File: config.mk
export PLATFORM = ihp-sg13g2
export DESIGN_NAME = dit_fft_stream
export DESIGN_NICKNAME = d
export VERILOG_FILES = /design/src/rtl/dit_fft_stream.sv
export SDC_FILE = /design/constraint.sdc
export NUM_CORES = 1
export LEC_CHECK = 0
export CAP_MARGIN = 0
export CORE_MARGIN = 25
export CORE_UTILIZATION = 55
export DETAILED_ROUTE_END_ITERATION = 7
export DONT_BUFFER_PORTS = 1
export PLACE_DENSITY = 0.68
export SETUP_SLACK_MARGIN = 0.2
export SLEW_MARGIN = 25
export SYNTH_ARGS = -nofsm -noshare
export SYNTH_HDL_FRONTEND = slang
export SYNTH_SLANG_ARGS = --single-unit
File: constraint.sdc
create_clock -name clk -period 11 [get_ports clk]
set_input_delay 2.2 -clock clk [delete_from_list [all_inputs] [get_ports clk]]
set_output_delay 2.2 -clock clk [all_outputs]
set_load 0.005 [all_outputs]
File: src/rtl/dit_fft_stream.sv
// dit_fft_stream: streaming radix-2 decimation-in-time FFT, one frame at a time.
// A frame of N complex samples is loaded in bit-reversed order, transformed in
// place with one butterfly per cycle, then unloaded bin by bin in natural order.
//
// Ports:
//   clk, reset          single clock, synchronous active-high reset
//   in_valid/in_ready   input sample handshake (ready only while loading)
//   in_re, in_im        signed DW-bit input sample
//   out_valid/out_ready output bin handshake (valid only while unloading)
//   out_re, out_im      signed OW-bit bin value, zero when out_valid is low
//   out_idx             index of the bin currently presented
//   busy                high while butterflies are being computed
module dit_fft_stream #(
    parameter int DW    = 8,
    parameter int LOG2N = 3,
    parameter int TWW   = 8,
    localparam int OW   = DW + LOG2N + 1
) (
    input  logic                 clk,
    input  logic                 reset,
    input  logic                 in_valid,
    output logic                 in_ready,
    input  logic signed [DW-1:0] in_re,
    input  logic signed [DW-1:0] in_im,
    output logic                 out_valid,
    input  logic                 out_ready,
    output logic signed [OW-1:0] out_re,
    output logic signed [OW-1:0] out_im,
    output logic [LOG2N-1:0]     out_idx,
    output logic                 busy
);

    localparam int N     = 1 << LOG2N;
    localparam int HALF  = N / 2;
    localparam int PW    = OW + TWW + 1;

    typedef enum logic [1:0] {
        LOAD,
        COMPUTE,
        UNLOAD
    } state_t;

    // cos(2*pi*m/16) for m = 0..4 in Q16; every twiddle of N = 4, 8 or 16 maps
    // onto one of the eight 16-point angles, so this quarter wave covers them all.
    function automatic logic [16:0] cosQ16(input int idx);
        case (idx)
            0:       return 17'd65536;
            1:       return 17'd60547;
            2:       return 17'd46341;
            3:       return 17'd25080;
            default: return 17'd0;
        endcase
    endfunction

    // round(mag * S) with S = 2^(TWW-2), applied to the magnitude so that
    // negative entries round symmetrically with positive ones.
    function automatic logic [TWW-1:0] scaleQ16(input logic [16:0] mag, input logic neg);
        logic [47:0]    t;
        logic [TWW-1:0] r;
        t = ({31'd0, mag} << (TWW - 2)) + 48'd32768;
        t = t >> 16;
        r = t[TWW-1:0];
        return neg ? -r : r;
    endfunction

    // Eight-entry table indexed by the 16-point angle m: real part cos, imaginary
    // part -sin (W = cos - j sin). sin is read from the cosine table shifted by 90 deg.
    function automatic logic [8*TWW-1:0] buildTwiddle(input logic wantIm);
        logic [8*TWW-1:0] tbl;
        tbl = '0;
        for (int m = 0; m < 8; m++) begin
            if (!wantIm) begin
                if (m <= 4) tbl[m*TWW +: TWW] = scaleQ16(cosQ16(m), 1'b0);
                else        tbl[m*TWW +: TWW] = scaleQ16(cosQ16(8 - m), 1'b1);
            end else begin
                if (m <= 4) tbl[m*TWW +: TWW] = scaleQ16(cosQ16(4 - m), 1'b1);
                else        tbl[m*TWW +: TWW] = scaleQ16(cosQ16(m - 4), 1'b1);
            end
        end
        return tbl;
    endfunction

    localparam logic [8*TWW-1:0] TW_RE_TBL = buildTwiddle(1'b0);
    localparam logic [8*TWW-1:0] TW_IM_TBL = buildTwiddle(1'b1);

    function automatic logic [LOG2N-1:0] bitRev(input logic [LOG2N-1:0] v);
        logic [LOG2N-1:0] r;
        for (int i = 0; i < LOG2N; i++) r[i] = v[LOG2N-1-i];
        return r;
    endfunction

    state_t               state_q, state_d;
    logic [LOG2N-1:0]     cnt_q, cnt_d;
    logic [LOG2N-1:0]     idx_q, idx_d;
    logic [1:0]           stage_q, stage_d;
    logic [LOG2N-2:0]     bfly_q, bfly_d;

    logic signed [OW-1:0] memRe_q [N];
    logic signed [OW-1:0] memIm_q [N];

    logic                 wrLoad;
    logic                 wrBfly;

    logic [LOG2N-1:0]     spanBit;
    logic [LOG2N-1:0]     posMask;
    logic [LOG2N-1:0]     jIdx;
    logic [LOG2N-1:0]     pos;
    logic [LOG2N-1:0]     aAddr;
    logic [LOG2N-1:0]     bAddr;
    logic [2:0]           twShift;
    logic [2:0]           m16;

    logic signed [OW-1:0]  aRe, aIm, bRe, bIm;
    logic signed [TWW-1:0] wRe, wIm;
    logic signed [PW-1:0]  prodRe, prodIm;
    logic signed [OW-1:0]  pRe, pIm;
    logic signed [OW-1:0]  sumRe, sumIm, difRe, difIm;

    // Butterfly j of stage s pairs addresses a and a + 2^s, where a keeps the
    // low s bits of j and shifts the upper bits up by one to skip the partner half.
    // The twiddle index (j mod 2^s) * 2^(LOG2N-1-s) is rescaled onto the
    // 16-point table by a further shift of 4-LOG2N.
    always_comb begin
        spanBit = LOG2N'(1) << stage_q;
        posMask = spanBit - LOG2N'(1);
        jIdx    = {1'b0, bfly_q};
        pos     = jIdx & posMask;
        aAddr   = ((jIdx & ~posMask) << 1) | pos;
        bAddr   = aAddr | spanBit;
        twShift = 3'(LOG2N - 1) - 3'(stage_q);
        m16     = 3'((4'(pos) << twShift) << (4 - LOG2N));
    end

    // Complex multiply at full precision, floor-shift back to sample scale,
    // then the add/subtract that wraps at OW bits.
    always_comb begin
        aRe    = memRe_q[aAddr];
        aIm    = memIm_q[aAddr];
        bRe    = memRe_q[bAddr];
        bIm    = memIm_q[bAddr];
        wRe    = TW_RE_TBL[int'(m16)*TWW +: TWW];
        wIm    = TW_IM_TBL[int'(m16)*TWW +: TWW];
        prodRe = PW'(bRe) * PW'(wRe) - PW'(bIm) * PW'(wIm);
        prodIm = PW'(bRe) * PW'(wIm) + PW'(bIm) * PW'(wRe);
        pRe    = OW'(prodRe >>> (TWW - 2));
        pIm    = OW'(prodIm >>> (TWW - 2));
        sumRe  = aRe + pRe;
        sumIm  = aIm + pIm;
        difRe  = aRe - pRe;
        difIm  = aIm - pIm;
    end

    // Control state and counters.
    always_ff @(posedge clk) begin
        if (reset) begin
            state_q <= LOAD;
            cnt_q   <= '0;
            idx_q   <= '0;
            stage_q <= '0;
            bfly_q  <= '0;
        end else begin
            state_q <= state_d;
            cnt_q   <= cnt_d;
            idx_q   <= idx_d;
            stage_q <= stage_d;
            bfly_q  <= bfly_d;
        end
    end

    // Next-state and handshake outputs.
    always_comb begin
        state_d   = state_q;
        cnt_d     = cnt_q;
        idx_d     = idx_q;
        stage_d   = stage_q;
        bfly_d    = bfly_q;
        in_ready  = 1'b0;
        out_valid = 1'b0;
        busy      = 1'b0;
        wrLoad    = 1'b0;
        wrBfly    = 1'b0;
        case (state_q)
            LOAD: begin
                in_ready = 1'b1;
                if (in_valid) begin
                    wrLoad = 1'b1;
                    cnt_d  = cnt_q + LOG2N'(1);
                    if (cnt_q == LOG2N'(N - 1)) begin
                        state_d = COMPUTE;
                        stage_d = '0;
                        bfly_d  = '0;
                    end
                end
            end
            COMPUTE: begin
                busy   = 1'b1;
                wrBfly = 1'b1;
                if (bfly_q == (LOG2N-1)'(HALF - 1)) begin
                    bfly_d = '0;
                    if (stage_q == 2'(LOG2N - 1)) begin
                        state_d = UNLOAD;
                        stage_d = '0;
                        idx_d   = '0;
                    end else begin
                        stage_d = stage_q + 2'd1;
                    end
                end else begin
                    bfly_d = bfly_q + (LOG2N-1)'(1);
                end
            end
            UNLOAD: begin
                out_valid = 1'b1;
                if (out_ready) begin
                    idx_d = idx_q + LOG2N'(1);
                    if (idx_q == LOG2N'(N - 1)) state_d = LOAD;
                end
            end
            default: state_d = LOAD;
        endcase
    end

    // Sample/bin memory; never cleared, and nothing is written in a reset cycle.
    always_ff @(posedge clk) begin
        if (!reset) begin
            if (wrLoad) begin
                memRe_q[bitRev(cnt_q)] <= OW'(in_re);
                memIm_q[bitRev(cnt_q)] <= OW'(in_im);
            end
            if (wrBfly) begin
                memRe_q[aAddr] <= sumRe;
                memIm_q[aAddr] <= sumIm;
                memRe_q[bAddr] <= difRe;
                memIm_q[bAddr] <= difIm;
            end
        end
    end

    assign out_idx = idx_q;
    assign out_re  = out_valid ? memRe_q[idx_q] : '0;
    assign out_im  = out_valid ? memIm_q[idx_q] : '0;

endmodule
==> impl_metrics.env, run 1 <==
export IMPL_status="complete, no violations"
export IMPL_firstDrtPassIters=5
export IMPL_syn_area_mm2=0.05900
export IMPL_hold_violations=0
export IMPL_yosys_area_top_type_share=0.1719
export IMPL_yosysMostFrequentCell="o21ai_1"
export IMPL_ys_seq_area_frac=0.1719
export IMPL_skew_ns=0.01480
export IMPL_coreArea_mm2=0.1063
export IMPL_clock_sinks=207
export IMPL_holdWs_ns=0.3300
export IMPL_finalPower_w=0.003171
export IMPL_synth_seq_cells=207
export IMPL_gr_total_overflow=0
export IMPL_crit_end="memIm_q[5][10]"
export IMPL_synthCells=4769
export IMPL_yosysWarnings=1
export IMPL_finalMaxSlewViolations=0
export IMPL_postRouteAntennaNets=0
export IMPL_io_pins=50
export IMPL_slowest_stage="a221oi_1"
export IMPL_regToRegSetupSlack_ns=3.30
export IMPL_crit_required_ns=11.11
export IMPL_setup_tns_ns=0
export IMPL_rr_endpoint="memIm_q[5][10]"
export IMPL_min_period_ns=7.698
export IMPL_clk_pin_slew_ns=0.03
export IMPL_reg2reg_from="bfly_q[0]"
export IMPL_syn_area_per_cell_um2=12.37
export IMPL_yosys_area_top_type="dfrbpq_1"
export IMPL_startpoint="bfly_q[0]"
export IMPL_grt_pass1_wl_um=236900
export IMPL_period_share=0.6999
export IMPL_hp_class="flip-flop to flip-flop"
export IMPL_synth_area_leaders="dfrbpq_1 17%, xnor2_1 8.8%, o21ai_1 8.2%"
export IMPL_wl_per_cell_um=34.96
export IMPL_port_buffers=0
export IMPL_ctsHoldBuffers=0
export IMPL_drcViolationCount=0
export IMPL_min_from="memRe_q[0][5]"
export IMPL_initialDrtViolationCount=3226
export IMPL_maxCapViolations=0
export IMPL_first_global_vias=31810
export IMPL_ctsResizeCount=0
export IMPL_tap_cells=0
export IMPL_cts_buffer_depth=3
export IMPL_power_density_mw_per_mm2=55.40
export IMPL_metal4WireLength_um=17210
export IMPL_drive_gt1_frac=0.02129
export IMPL_clk_latency_ns=0.26
export IMPL_dpl_hpwl_um=135200
export IMPL_drt_metal2_wl_um=69920
export IMPL_area_growth_pct=-2.977
export IMPL_worst_slew_pin_slew_ns=1.015
export IMPL_drv_fanout=0
export IMPL_cts_tree="built"
export IMPL_die_y_um=377.5
export IMPL_grt_max_degree=18
export IMPL_synth_ff_type="dfrbpq_1"
export IMPL_antenna_cells=0
export IMPL_finalNetCount=4670
export IMPL_initial_core_util=0.5552
export IMPL_max_stage_delay_ns=0.40
export IMPL_crit_path_end_kind="flip-flop"
export IMPL_vias=34380
export IMPL_grt_usage=0.1425
export IMPL_clock_fmax_mhz=129.9
export IMPL_cts_buffers=31
export IMPL_antenna_found_initial=0
export IMPL_final_setup_viol_count=0
export IMPL_cpMostUsedCell="buf_1"
export IMPL_drt_wl_total_um=162600
export IMPL_peakVddDrop_v=0.001962
export IMPL_cp_max_fo=8
export IMPL_synthTopCellsByCount="534 x o21ai_1, 492 x nand2_1, 461 x buf_1"
export IMPL_rsz0062_at_grt="no"
export IMPL_cts_root_buf="buf_16"
export IMPL_crit_type="flip-flop to flip-flop"
export IMPL_relSlewSlack=0.5953
export IMPL_num_rows=86
export IMPL_metal3_length_um=74410
export IMPL_p_leak_nw=3260
export IMPL_routed_via_density=7.391
export IMPL_startpoint_type="flip-flop"
export IMPL_dieWidth_um=377.5
export IMPL_crit_arrival_ns=7.81
export IMPL_gp_congestion=0.6348
export IMPL_htreeDepth=2
export IMPL_cts_setup_buffers=0
export IMPL_die_area_mm2=0.1425
export IMPL_ys_types=45
export IMPL_r2r_cells=35
## cell families after synthesis
logic type / Yosys count / synth area share
flops: 207 / 0.1719
other cells: 1 / 0.0001230
buf+inv: 831 / 0.1362
xor+xnor: 457 / 0.1125
simple gates: 1750 / 0.2576
mux: 214 / 0.09800
compound gates: 1309 / 0.2237
## cells in the final DEF (no fill, tap or decap), drive strengths merged, types with 101 or more instances in the layout
| cell type | instances |
|---|---|
| nand3 | 189 |
| xnor2 | 356 |
| a21oi | 367 |
| mux2 | 119 |
| nand2b | 106 |
| o21ai | 534 |
| a21o | 121 |
| xor2 | 101 |
| nand2 | 498 |
| dfrbpq | 207 |
| tiehi | 207 |
| a22oi | 200 |
| nor2 | 403 |
| nor3 | 110 |
| buf | 410 |
## critical path, delay by kind of cell, from the launching register on
family          cells  cell delay, ns
mux                 2            0.34
compound gates     13            2.50
buf+inv             7            1.41
simple gates       11            2.40
xor+xnor            2            0.58
flops               1            0.27
## worst min-delay path by stage
stage                     to  depth (start not counted)
3_5_place_dp   memIm_q[0][2]                          2
3_3_place_gp   memRe_q[0][5]                          2
6_report       memRe_q[0][5]                          2
4_1_cts        memRe_q[0][5]                          2
2_1_floorplan  memRe_q[7][0]                          2
5_1_grt        memRe_q[0][5]                          2
## registers in the layout, indices dropped and copies added (netlist names), named ones only
signal / flops
state_q: 2
out_idx: 3
memIm_q: 96
bfly_q: 2
memRe_q: 96
stage_q: 2
cnt_q: 3
## layout make-up
cell class	instances	area, um^2
tie cells	207	1502
clock buffers	33	1497
inverters	96	544.3
multi-input cells	3730	40810
repair buffers	377	2736
clock inverters	1	5.443
fillers	6421	49020
flip-flops and latches	207	10140
## where the power goes
group | internal [W] | switching, W
clock network | 0.000437 | 0.000237
registers | 0.00117 | 0.000129
logic | 0.000429 | 0.000767
total | 0.00203 | 0.00113
## layer usage
layer / track usage / vias up / part of all wire
Metal5: 0.001502 / - / 0.0065
Metal4: 0.01612 / 127 / 0.11
Metal3: 0.2367 / 2056 / 0.46
Metal2: 0.3253 / 16030 / 0.43
Metal1: - / 16160 / -
## stage by stage
step	instances	utilization	cell area (um^2)	worst slack, ns
final	4651	0.5387	57240	3.302
after global routing	4651	0.5387	57240	2.691
after CTS	4651	0.5387	57240	3.496
after detailed placement	4617	0.5245	55740	3.546
after global placement	4617	0.5245	55740	3.749
after floorplan	4975	-	60490	6.188
(Power assumes the default switching activity.)
==> inputs of run 2 (changes only) <==
--- a/config.mk
+++ b/config.mk
@@ -10,7 +10,7 @@
 export CORE_UTILIZATION = 55
 export DETAILED_ROUTE_END_ITERATION = 7
 export DONT_BUFFER_PORTS = 1
-export PLACE_DENSITY = 0.68
+export PLACE_DENSITY = 0.71
 export SETUP_SLACK_MARGIN = 0.2
 export SLEW_MARGIN = 25
 export SYNTH_ARGS = -nofsm -noshare
==> constraint.sdc (replaced) <==
create_clock -name clk -period 6.9 [get_ports clk]
set_input_delay 1.38 -clock clk [delete_from_list [all_inputs] [get_ports clk]]
set_output_delay 1.38 -clock clk [all_outputs]
set_load 0.005 [all_outputs]
==> run 2 against run 1 <==
  * Final area increased by 2.0%
  * Core utilization increased by 1.1 points
  * Flip-flop and latch count unchanged
  * Non-clock buffer count increased by 114
  * Register-to-register slack got worse by 2.8 ns
  * Clock power increased by 58%
  * Combinational power increased by 66%
  * Sequential share of layout area decreased by 0.35 points
  * Critical path depth unchanged
  * Largest cell class unchanged
  * Largest power group unchanged
==> impl_metrics.env, run 2 (same netlist as run 1, synthesis figures left out) <==
export IMPL_clk_pin_slew_ns=0.03
export IMPL_min_period_ns=6.380
export IMPL_grt_usage=0.1393
export IMPL_postRouteAntennaNets=0
export IMPL_dieWidth_um=377.5
export IMPL_finalNonFillerCells=4765
export IMPL_initialDrtViolationCount=3434
export IMPL_grt_pass1_wl_um=233200
export IMPL_clock_fmax_mhz=156.7
export IMPL_rsz0062_at_grt="yes"
export IMPL_cts_buffers=31
export IMPL_drcViolationCount=0
export IMPL_cts_buffer_depth=3
export IMPL_setup_tns_ns=0
export IMPL_slowest_stage="xnor2_1"
export IMPL_metal3_length_um=72290
export IMPL_gr_total_overflow=0
export IMPL_firstDrtPassIters=5
export IMPL_grt_max_degree=18
export IMPL_final_util=0.5495
export IMPL_gp_congestion=0.5889
export IMPL_period_share=0.9246
export IMPL_peakVddDrop_v=0.006253
export IMPL_drive_gt1_frac=0.03148
export IMPL_crit_path_end_kind="flip-flop"
export IMPL_wl_per_cell_um=33.47
export IMPL_power_density_mw_per_mm2=87.71
export IMPL_status="complete, no violations"
export IMPL_antenna_cells=0
export IMPL_hold_violations=0
export IMPL_crit_required_ns=7.03
export IMPL_largestRegisters="memIm_q x96, memRe_q x96"
export IMPL_metal4_usage=0.01187
export IMPL_dp_cells=4662
export IMPL_drt_metal2_wl_um=68130
export IMPL_routed_via_density=7.250
export IMPL_max_stage_delay_ns=0.37
export IMPL_relSlewSlack=0.6180
export IMPL_drv_fanout=0
export IMPL_antenna_found_initial=0
export IMPL_crit_type="flip-flop to flip-flop"
export IMPL_die_y_um=377.5
export IMPL_first_global_vias=31580
export IMPL_tap_cells=0
export IMPL_htreeDepth=2
export IMPL_drt_wl_total_um=159500
export IMPL_port_buffers=0
export IMPL_die_area_mm2=0.1425
export IMPL_grt_use_metal2=0.3217
export IMPL_most_common_layout_cells="534 x o21ai_1, 489 x nand2_1, 450 x buf_1"
export IMPL_crit_arrival_ns=6.51
export IMPL_hp_class="flip-flop to flip-flop"
export IMPL_cp_max_fo=8
export IMPL_coreArea_mm2=0.1063
export IMPL_finalMaxSlewViolations=0
export IMPL_startpoint_type="flip-flop"
export IMPL_grt_use_metal3=0.2318
export IMPL_cts_tree="built"
export IMPL_final_setup_viol_count=0
export IMPL_p_leak_nw=3221
export IMPL_vias=34550
export IMPL_fillers=6278
export IMPL_ctsHoldBuffers=0
export IMPL_initial_core_util=0.5552
export IMPL_metal4WireLength_um=17750
export IMPL_clk_latency_ns=0.26
export IMPL_busiest_layer="Metal2"
export IMPL_cts_root_buf="buf_16"
export IMPL_clock_sinks=207
export IMPL_area_growth_pct=-1.030
export IMPL_finalNetCount=4784
export IMPL_io_pins=50
export IMPL_skew_ns=0.01177
export IMPL_cpMostUsedCell="buf_1"
export IMPL_worst_slew_pin_slew_ns=0.9577
export IMPL_dpl_hpwl_um=132900
export IMPL_num_rows=86
export IMPL_mostFrequentLayoutCell="o21ai_1"
export IMPL_maxCapViolations=0
[run 2: cell types whose count changed in the layout (fill, tap and decap cells not counted), sizes merged]
cell / delta
buf: +114
[run 2: stage by stage]
stage | instance area [um^2] | hold slack, ns | total power, W | worst slack (ns)
global route | 58390 | 0.3400 | 0.005321 | 0.1254
CTS | 57650 | 0.3157 | 0.004951 | 0.1746
floorplan | 60490 | 0.2798 | 0.003460 | 2.088
global placement | 56070 | 0.3005 | 0.003854 | 0.3252
detailed placement | 56070 | 0.3080 | 0.003880 | 0.1547
finish | 58390 | 0.3160 | 0.005121 | 0.5201
[run 2: timing repair]
item / in CTS / in global routing
pin swaps: 3 / 32
setup buffers: 8 / 61
endpoints found under the setup margin: 12 / 98
resized for setup: 0 / 12
[run 2: layout make-up]
cell class                      count  area [um^2]  area share
Clock inverter                      1        5.443  0.00009322
Timing Repair Buffer              491         3825     0.06550
Multi-Input combinational cell   3730        40870      0.7000
Tie cell                          207         1502     0.02573
Clock buffer                       33         1497     0.02564
Sequential cell                   207        10140      0.1737
Inverter                           96        544.3    0.009322
[run 2: path summary, 6_finish.rpt]
kind / from / endpoint / slack (ns) / cells past startpoint
worst max register to register: bfly_q[0] / memRe_q[6][10] / 0.52 / 35
worst min-delay path: memIm_q[0][1] / memIm_q[0][1] / 0.32 / 2
worst min register to register: memIm_q[0][1] / memIm_q[0][1] / 0.32 / 2
worst max-delay path: bfly_q[0] / memRe_q[6][10] / 0.52 / 35
[run 2: per-layer routing]
layer	share of wire	vias to the layer above
Metal3	0.45	2159
Metal4	0.11	126
Metal5	0.0082	-
Metal1	-	16400
Metal2	0.43	15860
[run 2: worst max-delay path, delay by kind of cell (launching register included)]
family | cells | cell delay (ns)
AOI/OAI and AO/OA | 12 | 1.71
xor gates and xnor gates | 5 | 1.18
buffers and inverters | 7 | 1.26
DFF | 1 | 0.25
muxes | 1 | 0.19
and+or+nand+nor | 10 | 1.64
[run 2: where the power goes]
part	switching, W	total, W	internal (W)
clock network	0.000376	0.00107	0.000696
registers	0.000193	0.00206	0.00186
logic	0.00121	0.00199	0.000783
total	0.00177	0.00512	0.00334
